## config.mk

```make
export PLATFORM = ihp-sg13g2
export DESIGN_NAME = mmio_peripheral
export DESIGN_NICKNAME = d
export VERILOG_FILES = /design/src/rtl/mmio_pkg.sv /design/src/rtl/mmio_peripheral_key_debounce.sv /design/src/rtl/mmio_peripheral.sv
export SDC_FILE = /design/constraint.sdc
export NUM_CORES = 1
export LEC_CHECK = 0
export BUFFER_PORTS_ARGS = -buffer_cell sg13g2_buf_2
export CAP_MARGIN = 20
export CORE_ASPECT_RATIO = 0.9
export CORE_MARGIN = 17
export CORE_UTILIZATION = 25
export DETAILED_ROUTE_END_ITERATION = 12
export GPL_TIMING_DRIVEN = 0
export PLACE_DENSITY = 0.54
export SETUP_SLACK_MARGIN = 0.15
export SYNTH_ARGS = -nofsm -noshare
export SYNTH_HDL_FRONTEND = slang
export SYNTH_HIERARCHICAL = 1
export SYNTH_SLANG_ARGS = --single-unit
export TNS_END_PERCENT = 10
```

## constraint.sdc

```tcl
create_clock -name clk -period 1.6 [get_ports clk]
set_input_delay 0 -clock clk [delete_from_list [all_inputs] [get_ports clk]]
set_output_delay 0 -clock clk [all_outputs]
set_load 0.005 [all_outputs]
```

## src/rtl/mmio_pkg.sv

```systemverilog
// Shared constants and types for the memory-mapped I/O block.
package mmio_pkg;

   // Register map (exact 9-bit match; mem_addr[8]=1 selects I/O space)
   localparam logic [8:0] ADDR_LED    = 9'h100;
   localparam logic [8:0] ADDR_SW     = 9'h140;
   localparam logic [8:0] ADDR_TIMER  = 9'h180;
   localparam logic [8:0] ADDR_KEYEVT = 9'h1C0;

   // Bus command encodings (2'b11 also means no operation)
   localparam logic [1:0] MEM_WRITE = 2'b00;
   localparam logic [1:0] MEM_READ  = 2'b01;
   localparam logic [1:0] MEM_NONE  = 2'b10;

   // Per-key debounce states: released, checking a press, held, checking a release
   typedef enum logic [1:0] {
      IDLE_UP = 2'd0,
      CHK_DN  = 2'd1,
      HELD_DN = 2'd2,
      CHK_UP  = 2'd3
   } key_state_t;

endpackage

```

## src/rtl/mmio_peripheral_key_debounce.sv

```systemverilog
// One push-button path: 2-flop synchronizer, debounce FSM and stability counter.
// o_press is a one-cycle registered pulse raised when a press is accepted.
module key_debounce
   import mmio_pkg::*;
#(
   parameter int DEBOUNCE_CYCLES = 16
)
(
   input  logic       clk,
   input  logic       reset_n,
   input  logic       i_key_n,
   output logic       o_press,
   output key_state_t o_state
);

   localparam int            CW       = $clog2(DEBOUNCE_CYCLES + 1);
   localparam logic [CW-1:0] CNT_LAST = CW'(DEBOUNCE_CYCLES - 1);

   logic [1:0]    r_sync;
   key_state_t    r_state;
   logic [CW-1:0] r_cnt;
   logic          r_press;
   logic          w_sample;
   logic          w_last;

   assign w_sample = r_sync[1];
   // The sample now being taken is the DEBOUNCE_CYCLES-th consecutive one
   assign w_last   = (r_cnt == CNT_LAST);
   assign o_press  = r_press;
   assign o_state  = r_state;

   // Synchronizer resets to 1 so a released key reads as released
   always_ff @(posedge clk or negedge reset_n) begin
      if (!reset_n) r_sync <= 2'b11;
      else          r_sync <= {r_sync[0], i_key_n};
   end

   // Debounce FSM: count consecutive samples at the opposite level before switching
   always_ff @(posedge clk or negedge reset_n) begin
      if (!reset_n) begin
         r_state <= IDLE_UP;
         r_cnt   <= '0;
         r_press <= 1'b0;
      end else begin
         r_press <= 1'b0;
         case (r_state)
            IDLE_UP: begin
               if (!w_sample) begin
                  if (w_last) begin
                     r_state <= HELD_DN;
                     r_press <= 1'b1;
                     r_cnt   <= '0;
                  end else begin
                     r_state <= CHK_DN;
                     r_cnt   <= r_cnt + 1'b1;
                  end
               end
            end
            CHK_DN: begin
               if (w_sample) begin
                  r_state <= IDLE_UP;
                  r_cnt   <= '0;
               end else if (w_last) begin
                  r_state <= HELD_DN;
                  r_press <= 1'b1;
                  r_cnt   <= '0;
               end else begin
                  r_cnt   <= r_cnt + 1'b1;
               end
            end
            HELD_DN: begin
               if (w_sample) begin
                  if (w_last) begin
                     r_state <= IDLE_UP;
                     r_cnt   <= '0;
                  end else begin
                     r_state <= CHK_UP;
                     r_cnt   <= r_cnt + 1'b1;
                  end
               end
            end
            CHK_UP: begin
               if (!w_sample) begin
                  r_state <= HELD_DN;
                  r_cnt   <= '0;
               end else if (w_last) begin
                  r_state <= IDLE_UP;
                  r_cnt   <= '0;
               end else begin
                  r_cnt   <= r_cnt + 1'b1;
               end
            end
            default: begin
               r_state <= IDLE_UP;
               r_cnt   <= '0;
            end
         endcase
      end
   end

endmodule

```

## src/rtl/mmio_peripheral.sv

```systemverilog
// Memory-mapped I/O unit: LED register, synchronized switches, prescaled
// 16-bit timer and sticky debounced key-press flags.
// Bus protocol: no handshake. A read (mem_cmd=01) is answered combinationally
// in the same cycle with read_hit high on a map match; a write (mem_cmd=00)
// commits on the rising clk edge while it is presented. Reads have no side effects.
module mmio_peripheral
   import mmio_pkg::*;
#(
   parameter int TICK_DIV        = 50000,
   parameter int DEBOUNCE_CYCLES = 16,
   parameter int NKEY            = 2
)
(
   input  logic            clk,
   input  logic            reset_n,
   input  logic [1:0]      mem_cmd,
   input  logic [8:0]      mem_addr,
   input  logic [15:0]     write_data,
   input  logic [7:0]      sw_in,
   input  logic [NKEY-1:0] key_in,
   output logic [15:0]     read_data,
   output logic            read_hit,
   output logic [7:0]      ledr
);

   localparam int            PW         = (TICK_DIV > 1) ? $clog2(TICK_DIV) : 1;
   localparam logic [PW-1:0] PRESC_LAST = PW'(TICK_DIV - 1);

   logic [7:0]      r_led;
   logic [7:0]      r_sw_meta;
   logic [7:0]      r_sw_sync;
   logic [PW-1:0]   r_presc;
   logic [15:0]     r_count;
   logic [NKEY-1:0] r_key_flags;

   logic            w_wr;
   logic            w_rd;
   logic [NKEY-1:0] w_key_press;
   logic [NKEY-1:0] w_evt_clr;
   key_state_t      w_unused_key_state [NKEY];

   assign w_wr      = (mem_cmd == MEM_WRITE);
   assign w_rd      = (mem_cmd == MEM_READ);
   assign w_evt_clr = (w_wr && mem_addr == ADDR_KEYEVT) ? write_data[NKEY-1:0] : '0;
   assign ledr      = r_led;

   // LED register, written only through its own address
   always_ff @(posedge clk or negedge reset_n) begin
      if (!reset_n)                         r_led <= '0;
      else if (w_wr && mem_addr == ADDR_LED) r_led <= write_data[7:0];
   end

   // Two-flop switch synchronizer
   always_ff @(posedge clk or negedge reset_n) begin
      if (!reset_n) begin
         r_sw_meta <= '0;
         r_sw_sync <= '0;
      end else begin
         r_sw_meta <= sw_in;
         r_sw_sync <= r_sw_meta;
      end
   end

   // Prescaled timer; a CPU load overrides a coincident tick and restarts the prescaler
   always_ff @(posedge clk or negedge reset_n) begin
      if (!reset_n) begin
         r_presc <= '0;
         r_count <= '0;
      end else if (w_wr && mem_addr == ADDR_TIMER) begin
         r_presc <= '0;
         r_count <= write_data;
      end else if (r_presc == PRESC_LAST) begin
         r_presc <= '0;
         r_count <= r_count + 16'd1;
      end else begin
         r_presc <= r_presc + 1'b1;
      end
   end

   // One debounce path per key
   genvar gi;
   generate
      for (gi = 0; gi < NKEY; gi++) begin : g_key
         key_debounce #(
            .DEBOUNCE_CYCLES(DEBOUNCE_CYCLES)
         ) u_key (
            .clk     (clk),
            .reset_n (reset_n),
            .i_key_n (key_in[gi]),
            .o_press (w_key_press[gi]),
            .o_state (w_unused_key_state[gi])
         );
      end
   endgenerate

   // Sticky event flags: write-1-to-clear, a new press on the same edge wins
   always_ff @(posedge clk or negedge reset_n) begin
      if (!reset_n) r_key_flags <= '0;
      else          r_key_flags <= (r_key_flags & ~w_evt_clr) | w_key_press;
   end

   // Combinational read decode from registered state
   always_comb begin
      read_hit  = 1'b0;
      read_data = 16'h0000;
      if (w_rd) begin
         case (mem_addr)
            ADDR_LED: begin
               read_hit  = 1'b1;
               read_data = {8'h00, r_led};
            end
            ADDR_SW: begin
               read_hit  = 1'b1;
               read_data = {8'h00, r_sw_sync};
            end
            ADDR_TIMER: begin
               read_hit  = 1'b1;
               read_data = r_count;
            end
            ADDR_KEYEVT: begin
               read_hit  = 1'b1;
               read_data = 16'(r_key_flags);
            end
            default: begin
               read_hit  = 1'b0;
               read_data = 16'h0000;
            end
         endcase
      end
   end

endmodule

```

==> results of run 1 <==
-- power by group through the flow --
stage	sequential [mW]	clock, mW	combinational (mW)
global route	2.93	2.24	0.342
CTS	2.91	2.16	0.312
finish	2.91	2.12	0.309
detailed placement	2.93	0	0.270
global placement	2.93	0	0.247
floorplan	2.90	0	0.165
-- how the worst max path moves through the flow --
stage          slack [ps]                       to            startpoint
4_1_cts               220  r_count[13]$_DFFE_PN0P_  r_presc[6]$_DFF_PN0_
2_1_floorplan         470  r_count[11]$_DFFE_PN0P_  r_presc[1]$_DFF_PN0_
6_report              220  r_count[13]$_DFFE_PN0P_  r_presc[6]$_DFF_PN0_
3_3_place_gp          230  r_count[15]$_DFFE_PN0P_  r_presc[0]$_DFF_PN0_
3_5_place_dp           40  r_count[13]$_DFFE_PN0P_  r_presc[6]$_DFF_PN0_
5_1_grt                90  r_count[13]$_DFFE_PN0P_  r_presc[0]$_DFF_PN0_
-- synthesized netlist by cell type, drive strengths merged, types with 4 or more instances --
library cell	count	area, µm²
a21o	6	76.2
a21oi	4	36.3
a22oi	6	65.1
and2	8	72.6
buf	12	161
dfrbpq	78	3820
inv	16	87.1
mux2	22	406
nand2	31	229
nand3	20	181
nand3b	13	165
nand4	18	196
nor2	35	258
nor3	14	127
nor4	10	142
o21ai	11	99.8
xnor2	15	218
xor2	12	174
-- cell families after synthesis --
group | count (synthesis) | share of synthesized area [%]
mux | 24 | 7.11
compound gates | 28 | 4.30
xor+xnor | 27 | 5.77
buf+inv | 28 | 3.66
simple gates | 165 | 22.9
flops | 78 | 56.3
-- state kept, by name, indices dropped and copies added (netlist names), 4 cells and up --
register             flops
g_key.u_key/r_cnt       10
r_sw_meta                8
g_key.u_key/o_state      4
g_key.u_key/r_sync       4
r_sw_sync                8
r_presc                 16
r_count                 16
ledr                     8
-- cell type report --
| class | instances | area share, % |
|---|---|---|
| Clock buffer | 17 | 8.56 |
| Sequential cell | 78 | 43.6 |
| Clock inverter | 2 | 0.124 |
| Timing Repair Buffer | 115 | 13.7 |
| Multi-Input combinational cell | 244 | 31.1 |
| Inverter | 16 | 0.994 |
| Buffer | 12 | 1.84 |
-- layer usage --
| layer | wire length [µm] | share of wire (%) |
|---|---|---|
| Metal4 | 108 | 0.78 |
| Metal2 | 7580 | 55 |
| Metal5 | 0 | 0 |
| Metal3 | 6130 | 44 |
-- what timing repair did --
action,in CTS,in global routing
cloned,0,0
gates resized for setup,0,1
setup endpoints to repair,4,6
endpoints found under the hold margin,36,0
setup buffers,1,0
hold buffers,26,0
pin swaps,1,0
==> qor.yml, run 1 <==
outcome:
  outcome: "complete, but fails checks"
  violations: "max-fanout violations"
sta:
  fin_crit_sh_pct: 86.3
  setup_viol: 0
  skew_ps: 7.67
  report.final.slew_viol_count: 0
  tightest_slew_ps: 343
  finalSetupTns_ps: 0
  hold_ws_ps: 14.0
  max_freq_mhz: 724
  slew-limit-headroom_pct: 86.3
  worst_slack_ps: 219
  period_minus_slack_ps: 1380
  rsz0062_at_grt: "yes"
  hold_viol_final: 0
  drv_fanout: 1
pwr:
  pwr-share-seq_pct: 54.5
  combinationalPowerShare_pct: 5.8
  power.internal_mw: 4.47
  leakage_nw: 1150
  power_mw: 5.34
  switchingPower_mw: 0.867
  p_sw_share_pct: 16.2
  ir_worst_vdd_mv: 14.1
  p_per_area_nw_per_um2: 610
  pwr-share-clk_pct: 39.7
place:
  pre_cts_ws_ps: 38.9
  dpl_cell_area_um2: 7540
  detailed_place_hpwl_um: 10500
  placed_cells: 438
  globalplace.congestion: 0.497
  io_buffer_count: 63
global_routing:
  grtUsagemetal4_pct: 0
  grt_max_degree: 17
  use_metal3_pct: 8.06
  grt_use_metal2_pct: 11.4
  grt-busiest-layer: "Metal2"
  grt_first_pass_wirelength_um: 21600
  grt_pass1_vias: 3152
  grt_use_total_pct: 4.79
  grt_overflow: 0
  antenna_found_initial: 0
worst_hold_path:
  min_path_type: "in2async"
floorplanning:
  die_area_um2: 39500
  ios: 64
  core-area_um2: 26200
  num_tap_cells: 0
  initial_core_util_pct: 25.9
  die_h_um: 190
  dieWidth_um: 208
  fp-row-count: 40
setup_path:
  worst_ep_arrival_time_ps: 1530
  r2r-start: "r_presc[6]$_DFF_PN0_"
  worst_setup_path_start_kind: "flip-flop"
  crit_fanout: 8
  crit_buf_inv: 3
  regToRegEndpoint: "r_count[13]$_DFFE_PN0P_"
  crit_family: "simple AND/OR/NAND/NOR gates"
  cpPeakStageDelay_ps: 210
  crit_path_top_delay_cell: "dfrbpq_1"
  setup.worst_path.end_class: "flip-flop"
  path_cells: "nor2b_1 > nand4_1 > buf_4 > buf_1 > nor4_2 > buf_8 > nand3b_1 > nand4_1"
  path_class: "reg2reg"
  worstPathRequired_ps: 1750
  crit_top_cell: "nand4_1"
  path_depth: 8
  reg2reg_depth: 8
  r2r_setup_slack_ps: 220
synthesis:
  synth_fp_nets: 389
  yosysWarnings: 5
  synth.distinct_cells: 35
  synth_area_per_cell_um2: 19.4
  synth_cells: 350
  synth_ff_type: "dfrbpq_1"
  synth_seq_cells: 78
  seq_area_frac_synth_pct: 56.3
  netlist_area_um2: 6790
cells_and_area:
  stdcell_count: 484
  final_common_cell: "dfrbpq_1"
  area.growth.synth_to_final_pct: 29.0
  seq_area_um2: 3820
  num-nets-final: 523
  final_area_um2: 8760
  mostFrequentLayoutCells: "dfrbpq_1, buf_2, nor2_1"
  fill_cells: 1668
  drive_above_1_share_pct: 21.1
  diodes: 0
  final_core_util_pct: 33.4
  multi_input_area_um2: 2730
drt:
  drcViolationCount: 0
  drt-initial-drc-count: 109
  firstDrtPassIters: 4
  drt-wirelength-per-cell_um: 28.5
  vias_per_cell: 6.08
  postRouteAntennaNets: 0
  wirelength_um: 13800
  vias: 2942
clock_tree:
  clock_latency_ps: 290
  cts_htree_levels: 4
  clkSinkCount: 78
  clockRootBuffer: "buf_8"
  tritoncts: "done"
  clk_path_buf_depth: 2
  cts_buffers: 17
  clkTransAtPathRegs_ps: 30
job:
  cap_violations: 0
(Power assumes the default switching activity.)
==> run 2, diff against run 1 <==
--- a/config.mk
+++ b/config.mk
@@ -5,6 +5,7 @@
 export SDC_FILE = /design/constraint.sdc
 export NUM_CORES = 1
 export LEC_CHECK = 0
+export ABC_AREA = 1
 export BUFFER_PORTS_ARGS = -buffer_cell sg13g2_buf_2
 export CAP_MARGIN = 20
 export CORE_ASPECT_RATIO = 0.9
==> qor.yml, run 2 <==
sta:
  hold_viol_final: 0  # unchanged
  period_minus_slack_ps: 1480  # +103 ps
  drv_fanout: 1  # unchanged
  rsz0062_at_grt: "yes"
  setup_viol: 0  # unchanged
  finalSetupTns_ps: 0  # unchanged
  max_freq_mhz: 674  # -6.9%
  report.final.slew_viol_count: 0  # unchanged
  slew-limit-headroom_pct: 89.2  # +2.9 points
  tightest_slew_ps: 270  # -73.8 ps
  skew_ps: 7.95  # +0.270 ps
  fin_crit_sh_pct: 92.7  # +6.4 points
clock_tree:
  clock_latency_ps: 300  # about the same
  tritoncts: "done"
  clockRootBuffer: "buf_8"
  cts_buffers: 17  # unchanged
  clkTransAtPathRegs_ps: 30  # about the same
  clk_path_buf_depth: 2  # unchanged
  cts_htree_levels: 4  # unchanged
  clkSinkCount: 78  # unchanged
global_routing:
  grt_max_degree: 17  # unchanged
  grt_pass1_vias: 3164  # +0.38%
  grt_use_total_pct: 4.80  # about the same
  grt_overflow: 0  # unchanged
  grt_first_pass_wirelength_um: 20300  # -6.4%
  antenna_found_initial: 0  # unchanged
pwr:
  leakage_nw: 1080  # -6.5%
  p_per_area_nw_per_um2: 644  # +5.6%
  ir_worst_vdd_mv: 22.8  # +62%
setup_path:
  path_class: "reg2reg"
  regToRegEndpoint: "r_count[14]$_DFFE_PN0P_"
  r2r-start: "r_count[1]$_DFFE_PN0P_"
  crit_fanout: 4  # -4
  cp-startpoint: "r_count[1]$_DFFE_PN0P_"
  worstPathRequired_ps: 1770  # +20 ps
  reg2reg_depth: 12  # +4
  worst_setup_path_start_kind: "flip-flop"
  setup.worst_path.end_class: "flip-flop"
  worst_ep_arrival_time_ps: 1650  # +120 ps
  r2r_setup_slack_ps: 120  # -100 ps
synthesis:
  synth_cells: 382  # +9.1%
  netlist_area_um2: 6470  # -4.7%
  synth_most_common_cell: "dfrbpq_1"
  yosys.area.top_type: "dfrbpq_1"
  synth.distinct_cells: 29  # -17%
  synth_top_area_share_pct: 59.1  # +2.8 points
  synth_ff_type: "dfrbpq_1"
  yosysWarnings: 5  # unchanged
  seq_area_frac_synth_pct: 59.1  # +2.8 points
  synth_area_per_cell_um2: 16.9  # -13%
  synth_fp_nets: 421  # +8.2%
  synth_common_cells: "dfrbpq_1, nor2_1, inv_1"
  yosys-top-cells-area: "dfrbpq_1, nor2_1, nand2_1"
  synth_seq_cells: 78  # unchanged
floorplanning:
  fp-row-count: 39  # -2.5%
  die_area_um2: 38000  # -3.9%
  core-area_um2: 24900  # -4.9%
  die_h_um: 187  # -2.0%
  dieWidth_um: 204  # -2.0%
  num_tap_cells: 0  # unchanged
  initial_core_util_pct: 26.0  # +0.062 points
  ios: 64  # unchanged
drt:
  firstDrtPassIters: 6  # +2
  wirelength_um: 13200  # -4.8%
  drt-wirelength-per-cell_um: 24.9  # -13%
  wl_metal4_um: 183  # +69%
  drcViolationCount: 0  # unchanged
  vias: 3003  # +2.1%
  wl_metal3_um: 6160  # +0.49%
  postRouteAntennaNets: 0  # unchanged
  wl_metal2_um: 6800  # -10%
  drt-initial-drc-count: 121  # +11%
  vias_per_cell: 5.69  # -6.4%
cells_and_area:
  drive_above_1_share_pct: 24.4  # +3.4 points
  num-nets-final: 567  # +8.4%
  mostFrequentLayoutCells: "dfrbpq_1, buf_2, nor2_1"
  reg.largest.list: "r_count: 16 flops, r_presc: 16 flops, g_key.u_key/r_cnt: 10 flops"
  final_core_util_pct: 34.3  # +0.87 points
  area.growth.synth_to_final_pct: 32.0
  diodes: 0  # unchanged
  final_common_cell: "dfrbpq_1"
place:
  globalplace.congestion: 0.488  # -1.7%
  io_buffer_count: 63  # unchanged
  detailed_place_hpwl_um: 10100  # -3.7%
worst_hold_path:
  hold-path-endpoint: "r_key_flags[0]$_DFF_PN0_"
  worst_hold_path.num_cells: 5
  min_from: "mem_cmd[0]"
  min_path_type: "in2reg"
outcome:
  violations: "max-fanout violations"
  outcome: "complete, but fails checks"
job:
  cap_violations: 0  # unchanged
run 2: worst max-delay path by stage:
stage	to	slack [ps]	cells past startpoint
floorplan	r_presc[15]$_DFF_PN0_	280	15
global placement	r_count[15]$_DFFE_PN0P_	20	11
detailed placement	r_presc[12]$_DFF_PN0_	-90	14
CTS	r_count[10]$_DFFE_PN0P_	110	12
global route	r_count[15]$_DFFE_PN0P_	-8	13
finish	r_count[14]$_DFFE_PN0P_	120	12
run 2: per-stage QoR:
step                      setup WS [ps]  total power, mW  hold slack (ps)  cell area (µm²)  cells
after CTS                           108             5.54             93.4             8470    521
final                               116             5.50              103             8540    528
after global placement             19.6             3.34             92.7             7040    445
after detailed placement          -91.4             3.36             92.3             7220    470
after floorplan                     280             3.23             32.2             6470    382
after global routing              -8.40             5.68              102             8540    528
run 2: power breakdown:
| part | internal (mW) | switching, mW | total [mW] |
|---|---|---|---|
| logic | 0.201 | 0.193 | 0.394 |
| registers | 2.89 | 0.0958 | 2.99 |
| clock network | 1.50 | 0.623 | 2.12 |
run 2: cells by family (layout without fill, tap and decap cells):
kind of cell | count (synthesis) | count (layout) | share of synthesized area, %
xor+xnor | 8 | 8 | 1.79
mux | 3 | 3 | 0.841
flops | 78 | 78 | 59.1
compound gates | 61 | 61 | 9.33
buf+inv | 58 | 204 | 5.41
simple gates | 174 | 174 | 23.6
run 2: layout make-up:
type	count	area (µm²)
plain buffers	9	72.6
clock buffers	17	749
clock inverters	2	10.9
fillers	1614	16400
inverters	49	279
multi-input cells	246	2320
flip-flops and latches	78	3830
repair buffers	127	1290
run 2: routing by layer:
layer / vias up / GRT usage (%) / part of all wire, %
Metal5: - / 0 / 0.11
Metal4: 2 / 0 / 1.4
Metal3: 42 / 8.28 / 47
Metal2: 1343 / 11.3 / 52
Metal1: 1616 / - / -
run 2: what timing repair did:
action | 4_1_cts | 5_1_grt
hold endpoints to repair | 35 | 0
pin swaps | 2 | 5
hold buffers | 26 | 0
gates resized for setup | 5 | 7
setup buffers | 6 | 7
setup endpoints to repair | 9 | 17
run 2: critical path, cell delays in order, from the launching register on:
cell	delay, ps
dfrbpq_2	200
nand2_2	70
nor3_2	150
nand4_1	120
buf_2	120
nor3_2	110
nand4_1	110
buf_2	120
nor3_2	120
nand2_2	80
buf_1	80
nand3_1	50
a22oi_1	60
==> run 3, diff against run 2 <==
--- a/config.mk
+++ b/config.mk
@@ -14,6 +14,8 @@
 export DETAILED_ROUTE_END_ITERATION = 12
 export GPL_TIMING_DRIVEN = 0
 export PLACE_DENSITY = 0.54
+export RECOVER_POWER = 100
+export REMOVE_ABC_BUFFERS = 1
 export SETUP_SLACK_MARGIN = 0.15
 export SYNTH_ARGS = -nofsm -noshare
 export SYNTH_HDL_FRONTEND = slang
==> qor.yml, run 3 (same netlist as run 2, synthesis figures left out) <==
place:
  dpl_cell_area_um2: 7190  # -0.48%
  detailed_place_hpwl_um: 10300  # +2.2%
  placed_cells: 466  # -0.85%
  io_buffer_count: 63  # unchanged
  globalplace.congestion: 0.498  # +1.9%
sta:
  max_freq_mhz: 694  # +3.0%
  tightest_slew_ps: 264  # -5.49 ps
  report.final.slew_viol_count: 0  # unchanged
  fin_crit_sh_pct: 90.1  # -2.7 points
  setup_viol: 0  # unchanged
  rsz0062_at_grt: "yes"
  slew-limit-headroom_pct: 89.5  # +0.22 points
  skew_ps: 3.39  # -4.55 ps
  hold_viol_final: 0  # unchanged
  finalSetupTns_ps: 0  # unchanged
  drv_fanout: 1  # unchanged
  period_minus_slack_ps: 1440  # -42.9 ps
floorplanning:
  die_area_um2: 38000  # unchanged
  dieWidth_um: 204  # unchanged
  fp-row-count: 39  # unchanged
  ios: 64  # unchanged
  core-area_um2: 24900  # unchanged
  num_tap_cells: 0  # unchanged
  die_h_um: 187  # unchanged
  initial_core_util_pct: 26.0  # unchanged
clock_tree:
  clock_latency_ps: 290  # about the same
  tritoncts: "done"
  clockRootBuffer: "buf_8"
  clk_path_buf_depth: 2  # unchanged
  cts_htree_levels: 4  # unchanged
  clkSinkCount: 78  # unchanged
  clkTransAtPathRegs_ps: 30  # about the same
  cts_buffers: 17  # unchanged
drt:
  wirelength_um: 13400  # +1.8%
  vias_per_cell: 5.78  # +1.6%
  drcViolationCount: 0  # unchanged
  drt-wirelength-per-cell_um: 25.2  # +1.2%
  firstDrtPassIters: 4  # -2
  vias: 3069  # +2.2%
  postRouteAntennaNets: 0  # unchanged
  drt-initial-drc-count: 163  # +35%
pwr:
  p_sw_share_pct: 16.7  # +0.090 points
  pwr-share-clk_pct: 38.7  # about the same
  switchingPower_mw: 0.917  # +0.58%
  ir_worst_vdd_mv: 55.6  # +140%
  combinationalPowerShare_pct: 7.1  # about the same
  pwr-share-seq_pct: 54.2  # about the same
  leakage_nw: 1080  # +0.18%
  power.internal_mw: 4.59  # about the same
  power_mw: 5.50  # about the same
  p_per_area_nw_per_um2: 645  # +0.14%
cells_and_area:
  area.growth.synth_to_final_pct: 31.9
  mostFrequentLayoutCells: "dfrbpq_1, buf_1, nor2_1"
  final_common_cell: "dfrbpq_1"
  seq_area_um2: 3830  # about the same
  multi_input_area_um2: 2300  # -0.94%
  reg.largest.list: "r_count: 16 flops, r_presc: 16 flops, g_key.u_key/r_cnt: 10 flops"
  num-nets-final: 570  # +0.53%
  stdcell_count: 531  # +0.57%
  final_core_util_pct: 34.3  # -0.037 points
  fill_cells: 1608  # -0.37%
  diodes: 0  # unchanged
  drive_above_1_share_pct: 19.0  # -5.4 points
  final_area_um2: 8530  # -0.11%
worst_hold_path:
  hold-path-endpoint: "r_key_flags[0]$_DFF_PN0_"
  min_path_type: "in2reg"
  worst_hold_path.num_cells: 5  # unchanged
  min_from: "mem_cmd[1]"
job:
  cap_violations: 0  # unchanged
global_routing:
  grt_overflow: 0  # unchanged
  grt_first_pass_wirelength_um: 21300  # +5.4%
  grt_use_total_pct: 4.96  # +0.16 points
  grt_max_degree: 17  # unchanged
  antenna_found_initial: 0  # unchanged
  grt_pass1_vias: 3291  # +4.0%
setup_path:
  path_class: "in2reg"
  worst_ep_arrival_time_ps: 1590  # -60 ps
  setup.worst_path.end_class: "flip-flop"
  r2r-start: "r_presc[0]$_DFF_PN0_"
  r2r_setup_slack_ps: 170  # +50 ps
  reg2reg_depth: 15  # +3
  worst_setup_path_start_kind: "input pin"
  regToRegEndpoint: "r_presc[15]$_DFF_PN0_"
  worstPathRequired_ps: 1750  # -20 ps
  crit_fanout: 8  # +4
outcome:
  outcome: "complete, but fails checks"
  violations: "max-fanout violations"
==> run 3: repair_timing <==
item                                    in CTS  in global routing
pin swaps                                    9                  9
gates resized for setup                     18                  6
hold buffers                                26                  0
endpoints found under the setup margin      27                 11
setup buffers                               13                  7
endpoints found under the hold margin       35                  0
==> run 3: worst max path at each step <==
stage | start | to | depth (start not counted)
after floorplan | r_presc[0]$_DFF_PN0_ | r_count[12]$_DFFE_PN0P_ | 9
after global placement | mem_addr[0] | r_count[12]$_DFFE_PN0P_ | 11
after detailed placement | mem_addr[0] | r_count[12]$_DFFE_PN0P_ | 16
after CTS | r_count[0]$_DFFE_PN0P_ | r_count[15]$_DFFE_PN0P_ | 12
after global routing | mem_addr[0] | r_count[10]$_DFFE_PN0P_ | 16
final | mem_addr[0] | r_count[12]$_DFFE_PN0P_ | 16
==> run 3: critical path: stages <==
cell,delay (ps)
buf_2,60
nor4_1,150
nand2_1,100
nor2_1,120
nand2_2,80
buf_4,120
inv_4,40
buf_4,110
nand2_2,40
buf_2,120
buf_4,110
nand2_2,70
buf_8,110
inv_2,80
a21o_1,140
a221oi_1,120
==> run 3: area by class of cell <==
class	instances	share of cell area, %
inverters	49	3.30
multi-input cells	246	26.9
repair buffers	139	16.0
flip-flops and latches	78	44.9
clock inverters	2	0.128
clock buffers	17	8.78
==> run 3: through the flow <==
stage | worst slack, ps | hold slack [ps]
final | 159 | 93.9
after CTS | 116 | 60.2
after detailed placement | -765 | 91.6
after global placement | -491 | 91.5
after global routing | 29.5 | 105
after floorplan | 156 | 32.2
==> run 3: power groups by stage <==
stage	registers, mW	clock network [mW]	logic (mW)
finish	2.98	2.13	0.389
global placement	3.01	0	0.329
detailed placement	3.01	0	0.352
floorplan	2.99	0	0.238
CTS	2.99	2.15	0.395
global route	3.01	2.23	0.446
==> run 3: metal layers <==
| metal | share of wire, % | vias up | wire [µm] | global-route usage, % |
|---|---|---|---|---|
| Metal1 | - | 1620 | - | - |
| Metal2 | 54 | 1399 | 7280 | 12.5 |
| Metal3 | 44 | 48 | 5930 | 7.91 |
| Metal4 | 1.3 | 2 | 175 | 0 |
| Metal5 | 0.052 | - | 7 | 0 |
